===== config.mk =====
export PLATFORM = asap7
export DESIGN_NAME = led_pattern_sched
export DESIGN_NICKNAME = d
export VERILOG_FILES = /design/src/rtl/led_pattern_sched.sv
export SDC_FILE = /design/constraint.sdc
export NUM_CORES = 1
export LEC_CHECK = 0
export BUFFER_PORTS_ARGS = -buffer_cell BUFx2_ASAP7_75t_R
export CORE_MARGIN = 1
export CORE_UTILIZATION = 53
export CORNER = TC
export CTS_BUF_LIST = BUFx16f_ASAP7_75t_R
export DETAILED_ROUTE_END_ITERATION = 10
export GPL_ROUTABILITY_DRIVEN = 0
export PLACE_DENSITY = 0.75
export SYNTH_ARGS = -nofsm -noshare
export SYNTH_HDL_FRONTEND = slang
export SYNTH_SLANG_ARGS = --single-unit

===== constraint.sdc =====
# times in ps, capacitances in fF
create_clock -name clk -period 500 [get_ports clk]
set_input_delay 100 -clock clk [delete_from_list [all_inputs] [get_ports clk]]
set_output_delay 100 -clock clk [all_outputs]
set_load 2 [all_outputs]

===== src/rtl/led_pattern_sched.sv =====
// led_pattern_sched: debounced key steps OFF/MIRROR/RUN/BLINK modes and drives an 8-bit LED bar
// from a pattern table, advanced by a TICK_DIV prescaler.
module led_pattern_sched #(
  parameter int TICK_DIV = 12500000,
  parameter int DEB_CYC  = 1000000
) (
  input  logic       clk,
  input  logic       rst_n,
  input  logic       key_n,
  input  logic       run,
  output logic [7:0] led,
  output logic [1:0] mode,
  output logic       tick
);
  localparam int PW = $clog2(TICK_DIV);
  localparam int DW = $clog2(DEB_CYC);
  localparam logic [63:0] MIRROR_TAB = 64'h00_81_42_24_18_24_42_81;
  typedef enum logic [1:0] {OFF, MIRROR, RUN, BLINK} mode_e;
  mode_e          mode_q, mode_d;
  logic           s1_q, s2_q, key_q, key_d;
  logic [DW-1:0]  deb_q, deb_d;
  logic [PW-1:0]  pre_q, pre_d;
  logic [2:0]     step_q, step_d, step_nx;
  logic [7:0]     led_q, led_d, pat;
  logic           deb_done, press, active;
  always_ff @(posedge clk or negedge rst_n)
    if (!rst_n) begin
      s1_q   <= 1'b1;
      s2_q   <= 1'b1;
      key_q  <= 1'b1;
      deb_q  <= '0;
      pre_q  <= '0;
      step_q <= '0;
      led_q  <= '0;
      mode_q <= OFF;
    end else begin
      s1_q   <= key_n;
      s2_q   <= s1_q;
      key_q  <= key_d;
      deb_q  <= deb_d;
      pre_q  <= pre_d;
      step_q <= step_d;
      led_q  <= led_d;
      mode_q <= mode_d;
    end
  // press fires in the cycle the debounced level is about to fall, so the mode moves on that same edge
  always_comb begin
    deb_done = deb_q == DW'(DEB_CYC - 1);
    key_d    = (s2_q != key_q && deb_done) ? s2_q : key_q;
    deb_d    = (s2_q == key_q || deb_done) ? '0 : deb_q + DW'(1);
    press    = key_q && !s2_q && deb_done;
    active   = run && mode_q != OFF;
    tick     = active && pre_q == PW'(TICK_DIV - 1) && !press;
    pre_d    = (!active || press || tick) ? '0 : pre_q + PW'(1);
    mode_d   = press ? mode_e'(mode_q + 2'd1) : mode_q;
    pat      = mode_q == MIRROR ? MIRROR_TAB[{step_q, 3'b000} +: 8] :
               mode_q == RUN    ? 8'h01 << step_q : {8{~step_q[0]}};
    step_nx  = mode_q == BLINK ? {2'b00, ~step_q[0]} : step_q + 3'd1;
    step_d   = press ? 3'd0 : tick ? step_nx : step_q;
    led_d    = (press || mode_q == OFF) ? 8'h00 : tick ? pat : led_q;
  end
  assign led  = led_q;
  assign mode = mode_q;
endmodule


==> impl_results.md, run 1 <==
- Area leader, netlist: DFFASRHQNx1
- IO Port Bufs: 14
- CTS tree: done
- Die Span Y: between 10 and 15 um
- Status: finished clean
- Worst-path clk slew: roughly 9.4 ps
- Nets: 384
- Synth top area share: 0.484
- Required time worst endpoint: approximately 400 ps
- Cells after Synth: a little over 300
- Fmax: about 2200 MHz
- Clock Latency Late Sink: ~47 ps
- Drt total wl: 750 um
- Hold WS: 45.1 ps
- Grt total ovfl: 0
- Cells after DPL: roughly 440
- Fin Setup TNS: 0 ps
- Die Area: approximately 130 um^2
- Mapped Avg Cell Area: roughly 0.15 um^2
- # hold bufs at CTS: 0
- Fin Clk Skew: 3.61 ps
- Setup WS post-layout: 54.4 ps
- Layout Utilization: 0.641
- Number of fillers in the final layout: 441
- Share of cells above drive strength 1: 0.275
- Antenna diodes: 0
- Die Wd: about 11 um
- M4 wire len: about 59 um
- Slew Viols, Final: 0
- Post-synth top cells: 60 x DFFASRHQNx1, 30 x NAND2x1, 22 x INVx1, 21 x AND3x1, 19 x OR3x1
- Initial DRC count: 119
- YS warnings: 1
- Place WS: ~100 ps
- Vias: a little over 3000
- RSZ-0062 raised after global routing: false
- DR WL M3: 385 um
- Async set or reset register ratio after synthesis: 1.00
- Root Driver: BUFx16f
- Cell Pwr Density: 5140 nW/um^2
- Non-Filler Instances: ~450
- DRC Markers: 0
- CTS Sinks: 60
- CP Class: reg -> out
- Most frequent cell after synthesis: DFFASRHQNx1
- Post-synth cell types: 34
- Core Box Area: approximately 86 um^2
- TritonRoute pass-1 iters: 4
- Largest net degree at the start of global routing: 42
- Drt wl/cell: ~1.7 um
- Max_slew headroom: 0.392
- Final Hold Fails: 0
- Crit path time final: approximately 450 ps
- CTS buffer count: 9
- Worst vdd ir: between 2 and 3 mV
- Top FF cell, synth: DFFASRHQNx1
- Crit. End Element: primary output
- Worst Tran Pin Value: a little under 200 ps
- Drt via density: 6.81
- Initial Util: 0.548
- Mapped Area: between 40 and 50 um^2
- CP max FO: 13
- Critical Path Source Type: flip-flop
- Area contributors post-synth: DFFASRHQNx1 48%, NAND2x1 5.6%, AND3x1 3.9%
- H-tree depth: 3
- Finish-stage setup viols: 0
- Post-CTS Resized: 0
- Final Cycle Share: 0.891
- Pleak: around 41 nW
- Dpl hpwl: 512 um
- First-pass GRT wire length: roughly 1300 um
- Clk buf depth: 2
- Num rows: 34
- # IOs: 15
- Seq/Total Area, Yosys: 0.484
- Wl on M2: 287 um
- Yosys reg bits: 60
- Tightest Hold Check Type: reg -> reg
- Area grow syn2layout: 17.0%
- Max-cap viol count: 0
- Overall routing resource usage: 0.0730
- Setup bufs post-CTS: 0
- Vias in the first global route: between 2000 and 3000
- Crit path arrival time: around 350 ps
- Final ANT Viol Nets: 0
==> metrics by stage <==
stage / area, um^2 / total power, mW
after global placement: 51.7 / 0.0911
after global routing: 55.0 / 0.290
after detailed placement: 51.7 / 0.0912
after CTS: 55.0 / 0.284
after floorplan: 49.6 / 0.0876
final: 55.0 / 0.283
==> sequential cells by signal (all words and copies together), names as in the netlist <==
register / count
s2_q: 1
led: 8
key_q: 1
step_q: 3
s1_q: 1
deb_q: 20
pre_q: 24
mode: 2
==> worst max-delay path: stages, from the launching register on <==
cell and delay [ps]:
DFFASRHQNx1 76, OR5x1 72, NOR3x1 26, AND3x1 68, AND2x2 34, BUFx2 21
==> worst paths after layout <==
kind | from | end | slack (ps) | cells past startpoint
worst min-delay path | s1_q | s2_q | 45 | 1
worst max register to register | deb_q[0] | pre_q[20] | 105 | 5
max in group asynchronous | rst_n | led[7] | 309 | 2
min in group asynchronous | rst_n | deb_q[4] | 86 | 1
worst min register to register | s1_q | s2_q | 45 | 1
worst max-delay path | pre_q[0] | tick | 54 | 5
==> cells in the final DEF (no fill, tap or decap), drive strengths merged, types with 7 or more instances in the layout <==
cell type and n:
OR3 19, AND3 36, AO21 11, NAND2 30, OA211 10, INV 29
BUF 26, DFFASRHQN 60, OAI21 12, AND2 15, OR4 13, OR2 13
OR5 9, TIEHI 60, XOR2 7, XNOR2 7
==> kinds of logic (layout without fill, tap and decap cells) <==
family,Yosys count,in the layout,synth area share
AND/OR/NAND/NOR,149,149,0.308
buffers and inverters,34,55,0.0459
XOR/XNOR,14,14,0.0481
AO/OA/AOI/OAI,47,47,0.114
other,1,60,0.000931
flip-flops,60,60,0.484
==> layer usage <==
| metal | share of wire | GRT usage | up-vias |
|---|---|---|---|
| M1 | - | - | 1167 |
| M2 | 0.38 | 0.169 | 1746 |
| M3 | 0.51 | 0.144 | 154 |
| M4 | 0.079 | 0.0192 | 18 |
| M5 | 0.024 | 0.0255 | 0 |
| M6 | 0 | 0 | 0 |
| M7 | 0 | 0 | - |
==> where the power goes <==
part | internal (mW) | switching [mW] | total, mW
Clock | 0.127 | 0.0660 | 0.193
Combinational | 0.00177 | 0.00736 | 0.00916
Sequential | 0.0799 | 0.000933 | 0.0809
==> layout make-up <==
class | count | area, um^2 | share of cell area
flip-flops and latches | 60 | 22.7 | 0.414
multi-input cells | 210 | 22.1 | 0.401
clock buffers | 9 | 2.89 | 0.0525
tie cells | 60 | 2.62 | 0.0477
well taps | 68 | 1.98 | 0.0361
repair buffers | 17 | 1.28 | 0.0233
inverters | 22 | 0.962 | 0.0175
clock inverters | 7 | 0.437 | 0.00796
Note: power is estimated with default switching activity, not from simulation.
==> run 2: changes to the inputs <==
==> constraint.sdc (replaced) <==
# times in ps, capacitances in fF
create_clock -name clk -period 500 [get_ports clk]
set_input_delay 25 -clock clk [delete_from_list [all_inputs] [get_ports clk]]
set_output_delay 25 -clock clk [all_outputs]
set_load 2 [all_outputs]
==> run 2 against run 1 <==
Clock power about the same. Cell area about the same. Die area unchanged. Critical path depth unchanged. First-iteration DRC count increased by 24%. Hold slack got worse by 36 ps. Critical path type unchanged. Largest cell class unchanged.
==> impl_results.md, run 2 (synthesis results as in run 1) <==
- Status: finished clean
- Layout Utilization: 0.642 (about the same)
- Max_slew headroom: 0.438 (+0.0459)
- Post-CTS Resized: 0 (unchanged)
- Max reg flops: 24 (unchanged)
- DR WL M3: 382 um (-0.78%)
- CP Class: reg -> out
- Pwr Total: 0.283 mW (about the same)
- CTS tree: done
- Drt via density: 6.72 (-1.3%)
- IO Port Bufs: 14 (unchanged)
- Slew Viols, Final: 0 (unchanged)
- M3 GRT Util: 0.145 (+0.000922)
- Wl on M2: 298 um (+3.8%)
- Antenna diodes: 0 (unchanged)
- CP max FO: 14 (+1)
- Placed Area: 51.6 um^2 (-0.17%)
- Num rows: 34 (unchanged)
- Biggest register: pre_q
- GRT M4 Usage: 0.0204 (+0.00120)
- DRC Markers: 0 (unchanged)
- Core Box Area: 85.8 um^2 (unchanged)
- Initial Util: 0.548 (unchanged)
- CTS Sinks: 60 (unchanged)
- First-pass GRT wire length: 1290 um (+1.3%)
- Worst-path clk slew: 10 ps (about the same)
- Fmax: 2530 MHz (+13%)
- Vias in the first global route: 2865 (+1.5%)
- Final ANT Viol Nets: 0 (unchanged)
- M4 wire len: 51 um (-14%)
- Clk buf depth: 2 (unchanged)
- CTS buffer count: 9 (unchanged)
- Tightest Hold Check Type: in -> async
- Vias: 3051 (-1.1%)
- Crit. End Element: primary output
- TritonRoute pass-1 iters: 4 (unchanged)
- Nets: 385 (+0.26%)
- GRT Max-Usage Layer: M2
- Crit path arrival time: 371 ps (+25 ps)
- H-tree depth: 3 (unchanged)
- Root Driver: BUFx16f
- RSZ-0062 raised after global routing: false
- Commonest non-fill, non-tap cells in the layout: 60 x DFFASRHQNx1, 60 x TIEHIx1, 30 x NAND2x1, 23 x INVx1, 21 x AND3x1
- Worst Tran Pin Value: 180 ps (-14.7 ps)
- Finish-stage setup viols: 0 (unchanged)
- Share of cells above drive strength 1: 0.277 (+0.00188)
- Required time worst endpoint: 475 ps (+75 ps)
- Reg2Reg Setup Slack: 114 ps (+9 ps)
- Fin Clk Skew: 4.79 ps (+1.18 ps)
- Max-cap viol count: 0 (unchanged)
- Overall routing resource usage: 0.0739 (+0.000890)
- Clock Latency Late Sink: 48 ps (about the same)
- Initial DRC count: 148 (+24%)
- Cell Pwr Density: 5140 nW/um^2 (-0.16%)
- Crit path time final: 396 ps (-49.6 ps)
- Final Hold Fails: 0 (unchanged)
- Critical Path Source Type: flip-flop
- Largest net degree at the start of global routing: 40 (-4.8%)
- Die Area: 130 um^2 (unchanged)
- Grt total ovfl: 0 (unchanged)
- Die Span Y: 11.4 um (unchanged)
- Capture point of the worst reg-to-reg path: pre_q[20]
- Reg2Reg Depth: 5 (unchanged)
- Worst vdd ir: 2.31 mV (-16%)
- Cell area after layout: 55.0 um^2 (about the same)
- Reg-to-reg critical path startpoint: deb_q[0]
- Area grow syn2layout: 17.1% (about the same)
- Pleak: 41.1 nW (-0.24%)
- Die Wd: 11.4 um (unchanged)
- Drt wl/cell: 1.65 um (-0.22%)
- Drt total wl: 750 um (unchanged)
- GR Util M2: 0.173 (+0.00405)
- # IOs: 15 (unchanged)
- Fin Setup TNS: 0 ps (unchanged)
- Dpl hpwl: 515 um (+0.57%)
- Final Cycle Share: 0.792 (-0.0993)
run 2: changes by cell type in the layout (fill, tap and decap cells not counted), sizes merged:
cell | previous run | this run
BUF | 26 | 27
run 2: repair_timing:
action	in CTS	in global routing
hold endpoints to repair	1	0
hold buffers	2	0
setup buffers	0	0
run 2: per-stage QoR:
| step | setup slack, ps | hold WS, ps | cells |
|---|---|---|---|
| CTS | 106 | 14.4 | 454 |
| global route | 91.7 | 14.1 | 454 |
| floorplan | 166 | -1.67 | 364 |
| detailed placement | 117 | 30.5 | 436 |
| global placement | 123 | 30.4 | 436 |
| finish | 104 | 9.57 | 454 |
run 2: metal layers:
metal,up-vias,part of all wire
M6,0,0
M1,1169,-
M7,-,0
M5,0,0.024
M4,19,0.068
M3,136,0.51
M2,1727,0.40
run 2: power by group:
group / switching (mW) / internal (mW)
Clock: 0.0658 / 0.127
Combinational: 0.00738 / 0.00196
Sequential: 0.000900 / 0.0799
run 2: worst max path at each step:
| stage | slack [ps] | end | startpoint |
|---|---|---|---|
| 3_5_place_dp | 117 | pre_q[20] | deb_q[0] |
| 2_1_floorplan | 166 | pre_q[18] | pre_q[0] |
| 4_1_cts | 106 | tick | mode[1] |
| 3_3_place_gp | 123 | pre_q[20] | deb_q[0] |
| 5_1_grt | 92 | tick | mode[1] |
| 6_report | 104 | tick | mode[1] |
run 2: area by class of cell:
cell class,count,area [um^2]
fill,439,30.7
tie,60,2.62
inverter,22,0.962
tap,68,1.98
timing repair buffer,18,1.34
clock inverter,7,0.423
clock buffer,9,2.89
multi-input combinational,210,22.1
sequential,60,22.7
run 2: worst max-delay path, cell delays in order, from the launching register on:
cell,delay (ps)
DFFASRHQNx1,101
NAND2x1,47
AND5x1,51
AND3x1,68
AND2x2,33
BUFx2,21
==> run 3: changes to the inputs <==
--- a/config.mk
+++ b/config.mk
@@ -12,7 +12,7 @@
 export CTS_BUF_LIST = BUFx16f_ASAP7_75t_R
 export DETAILED_ROUTE_END_ITERATION = 10
 export GPL_ROUTABILITY_DRIVEN = 0
-export PLACE_DENSITY = 0.75
+export PLACE_DENSITY = 0.78
 export SYNTH_ARGS = -nofsm -noshare
 export SYNTH_HDL_FRONTEND = slang
 export SYNTH_SLANG_ARGS = --single-unit
==> constraint.sdc (replaced) <==
# times in ps, capacitances in fF
create_clock -name clk -period 361 [get_ports clk]
set_input_delay 18.05 -clock clk [delete_from_list [all_inputs] [get_ports clk]]
set_output_delay 18.05 -clock clk [all_outputs]
set_load 2 [all_outputs]
==> run 3 against run 2 <==
Clock power rose by 39%. Setup slack got worse by 87 ps. Total power rose by 39%. Sequential cell count did not move.
==> impl_results.md, run 3 (synthesis results as in run 1) <==
- CTS Sinks: 60 (unchanged)
- Biggest register: pre_q
- Antenna diodes: 0 (unchanged)
- Final Cycle Share: 0.953
- Share of cells above drive strength 1: 0.296 (+0.0193)
- Worst Hold Depth: 3
- Clock Latency Late Sink: 48 ps (about the same)
- IO Port Bufs: 14 (unchanged)
- H-tree depth: 3 (unchanged)
- Dpl hpwl: 539 um (+4.5%)
- Final Hold Fails: 0 (unchanged)
- Placed Area: 52.6 um^2 (+2.0%)
- Core Box Area: 85.8 um^2 (unchanged)
- Pleak: 43.4 nW (+5.7%)
- Pwr Total: 0.392 mW (+39%)
- Worst-path clk slew: 10 ps (about the same)
- Crit path arrival time: 384 ps (+13 ps)
- Multi-input combinational cell area: 22.1 um^2 (unchanged)
- Overall routing resource usage: 0.0757 (+0.00179)
- Root Driver: BUFx16f
- Finish-stage setup viols: 0 (unchanged)
- Worst vdd ir: 4.49 mV (+95%)
- CP Class: reg -> reg
- Layout Utilization: 0.654 (+0.0122)
- Max reg flops: 24 (unchanged)
- Status: finished clean
- Die Wd: 11.4 um (unchanged)
- Crit. End Element: flip-flop
- Most frequent cell on the critical path: OR5x1
- Reg2Reg Depth: 5 (unchanged)
- Grt total ovfl: 0 (unchanged)
- Worst Min Path Start: key_n
- CP max FO: 24 (+10)
- Capture point of the worst reg-to-reg path: pre_q[12]
- Fin Clk Skew: 5.45 ps (+0.663 ps)
- Clk buf depth: 2 (unchanged)
- Drt via density: 6.64 (-1.1%)
- Reg area: 22.7 um^2 (unchanged)
- Hold WS: 7.66 ps (-1.91 ps)
- End of the worst hold path: s1_q
- Drt total wl: 768 um (+2.4%)
- Reg-to-reg critical path startpoint: deb_q[2]
- CTS buffer count: 9 (unchanged)
- Die Area: 130 um^2 (unchanged)
- Largest net degree at the start of global routing: 48 (+20%)
- Worst path cell trace: OR5x1 > OR2x6 > OR5x1 > AND4x2 > OA211x2
- First-pass GRT wire length: 1320 um (+2.5%)
- Drt wl/cell: 1.65 um (-0.24%)
- Slew Viols, Final: 0 (unchanged)
- Fmax: 2910 MHz
- RSZ-0062 raised after global routing: false
- Area grow syn2layout: 19.3%
- Die Span Y: 11.4 um (unchanged)
- Nets: 397 (+3.1%)
- Tightest Hold Check Type: in -> reg
- Number of fillers in the final layout: 453 (+3.2%)
- Cell area after layout: 56.1 um^2 (+1.9%)
- Cell Pwr Density: 6990 nW/um^2 (+36%)
- Initial Util: 0.548 (unchanged)
- Vias in the first global route: 2978 (+3.9%)
- # IOs: 15 (unchanged)
- Commonest non-fill, non-tap cells in the layout: 60 x DFFASRHQNx1, 60 x TIEHIx1, 30 x NAND2x1, 24 x INVx1, 21 x AND3x1
- Worst Tran Pin Value: 214 ps (+33.7 ps)
- Reg2Reg Setup Slack: 17 ps (-97 ps)
- DRC Markers: 0 (unchanged)
- Max-cap viol count: 0 (unchanged)
- Critical Path Source Type: flip-flop
- Initial DRC count: 105 (-29%)
- TritonRoute pass-1 iters: 4 (unchanged)
- Required time worst endpoint: 401 ps (-74 ps)
- Crit path time final: 344 ps
- Slowest cell delay on critical path: 67 ps (-34 ps)
- Vias: 3096 (+1.5%)
- Fin Setup TNS: 0 ps (unchanged)
- Max_slew headroom: 0.333 (-0.105)
- CP max-delay cell: OR5x1
- Final ANT Viol Nets: 0 (unchanged)
- Num rows: 34 (unchanged)
- CTS tree: done
## run 3: changes by cell type in the layout (fill, tap and decap cells not counted), sizes merged
cell | previous run | this run
BUF | 27 | 39
## run 3: repair_timing
action,in CTS,in global routing
setup buffers,0,0
gates resized for setup,0,0
hold endpoints to repair,1,0
hold buffers,2,0
## run 3: worst max-delay path by stage
stage / startpoint / to
6_report: deb_q[2] / pre_q[12]
4_1_cts: deb_q[2] / pre_q[12]
2_1_floorplan: pre_q[0] / pre_q[18]
5_1_grt: deb_q[2] / pre_q[12]
3_5_place_dp: deb_q[2] / pre_q[12]
3_3_place_gp: deb_q[2] / pre_q[12]
## run 3: cell type report
class / count / share of cell area
Clock buffer: 9 / 0.0515
Inverter: 22 / 0.0172
Multi-Input combinational cell: 210 / 0.393
Tie cell: 60 / 0.0468
Timing Repair Buffer: 30 / 0.0426
Sequential cell: 60 / 0.406
Clock inverter: 7 / 0.00754
Tap cell: 68 / 0.0354
## run 3: power breakdown
group | switching, mW | internal, mW
registers | 0.000673 | 0.111
logic | 0.0110 | 0.00342
clock network | 0.0909 | 0.175
## run 3: routing by layer
layer | routed length [um] | vias to the layer above | global-route usage | part of all wire
M2 | 280 | 1731 | 0.167 | 0.36
M7 | 0 | - | 0 | 0
M4 | 57 | 15 | 0.0243 | 0.074
M3 | 417 | 158 | 0.159 | 0.54
M6 | 0 | 0 | 0 | 0
M1 | - | 1192 | - | -
M5 | 13 | 0 | 0.0193 | 0.017
## run 3: stage by stage
stage,std cells,setup slack (ps)
2_1_floorplan,364,27.3
3_3_place_gp,448,25.4
3_5_place_dp,448,22.3
4_1_cts,466,19.7
5_1_grt,466,9.46
6_report,466,17.1
## run 3: worst max-delay path, delay by kind of cell, from the launching register on
kind,cells,cell delay [ps]
AND/OR/NAND/NOR,4,206
flip-flops,1,66
AO/OA/AOI/OAI,1,60
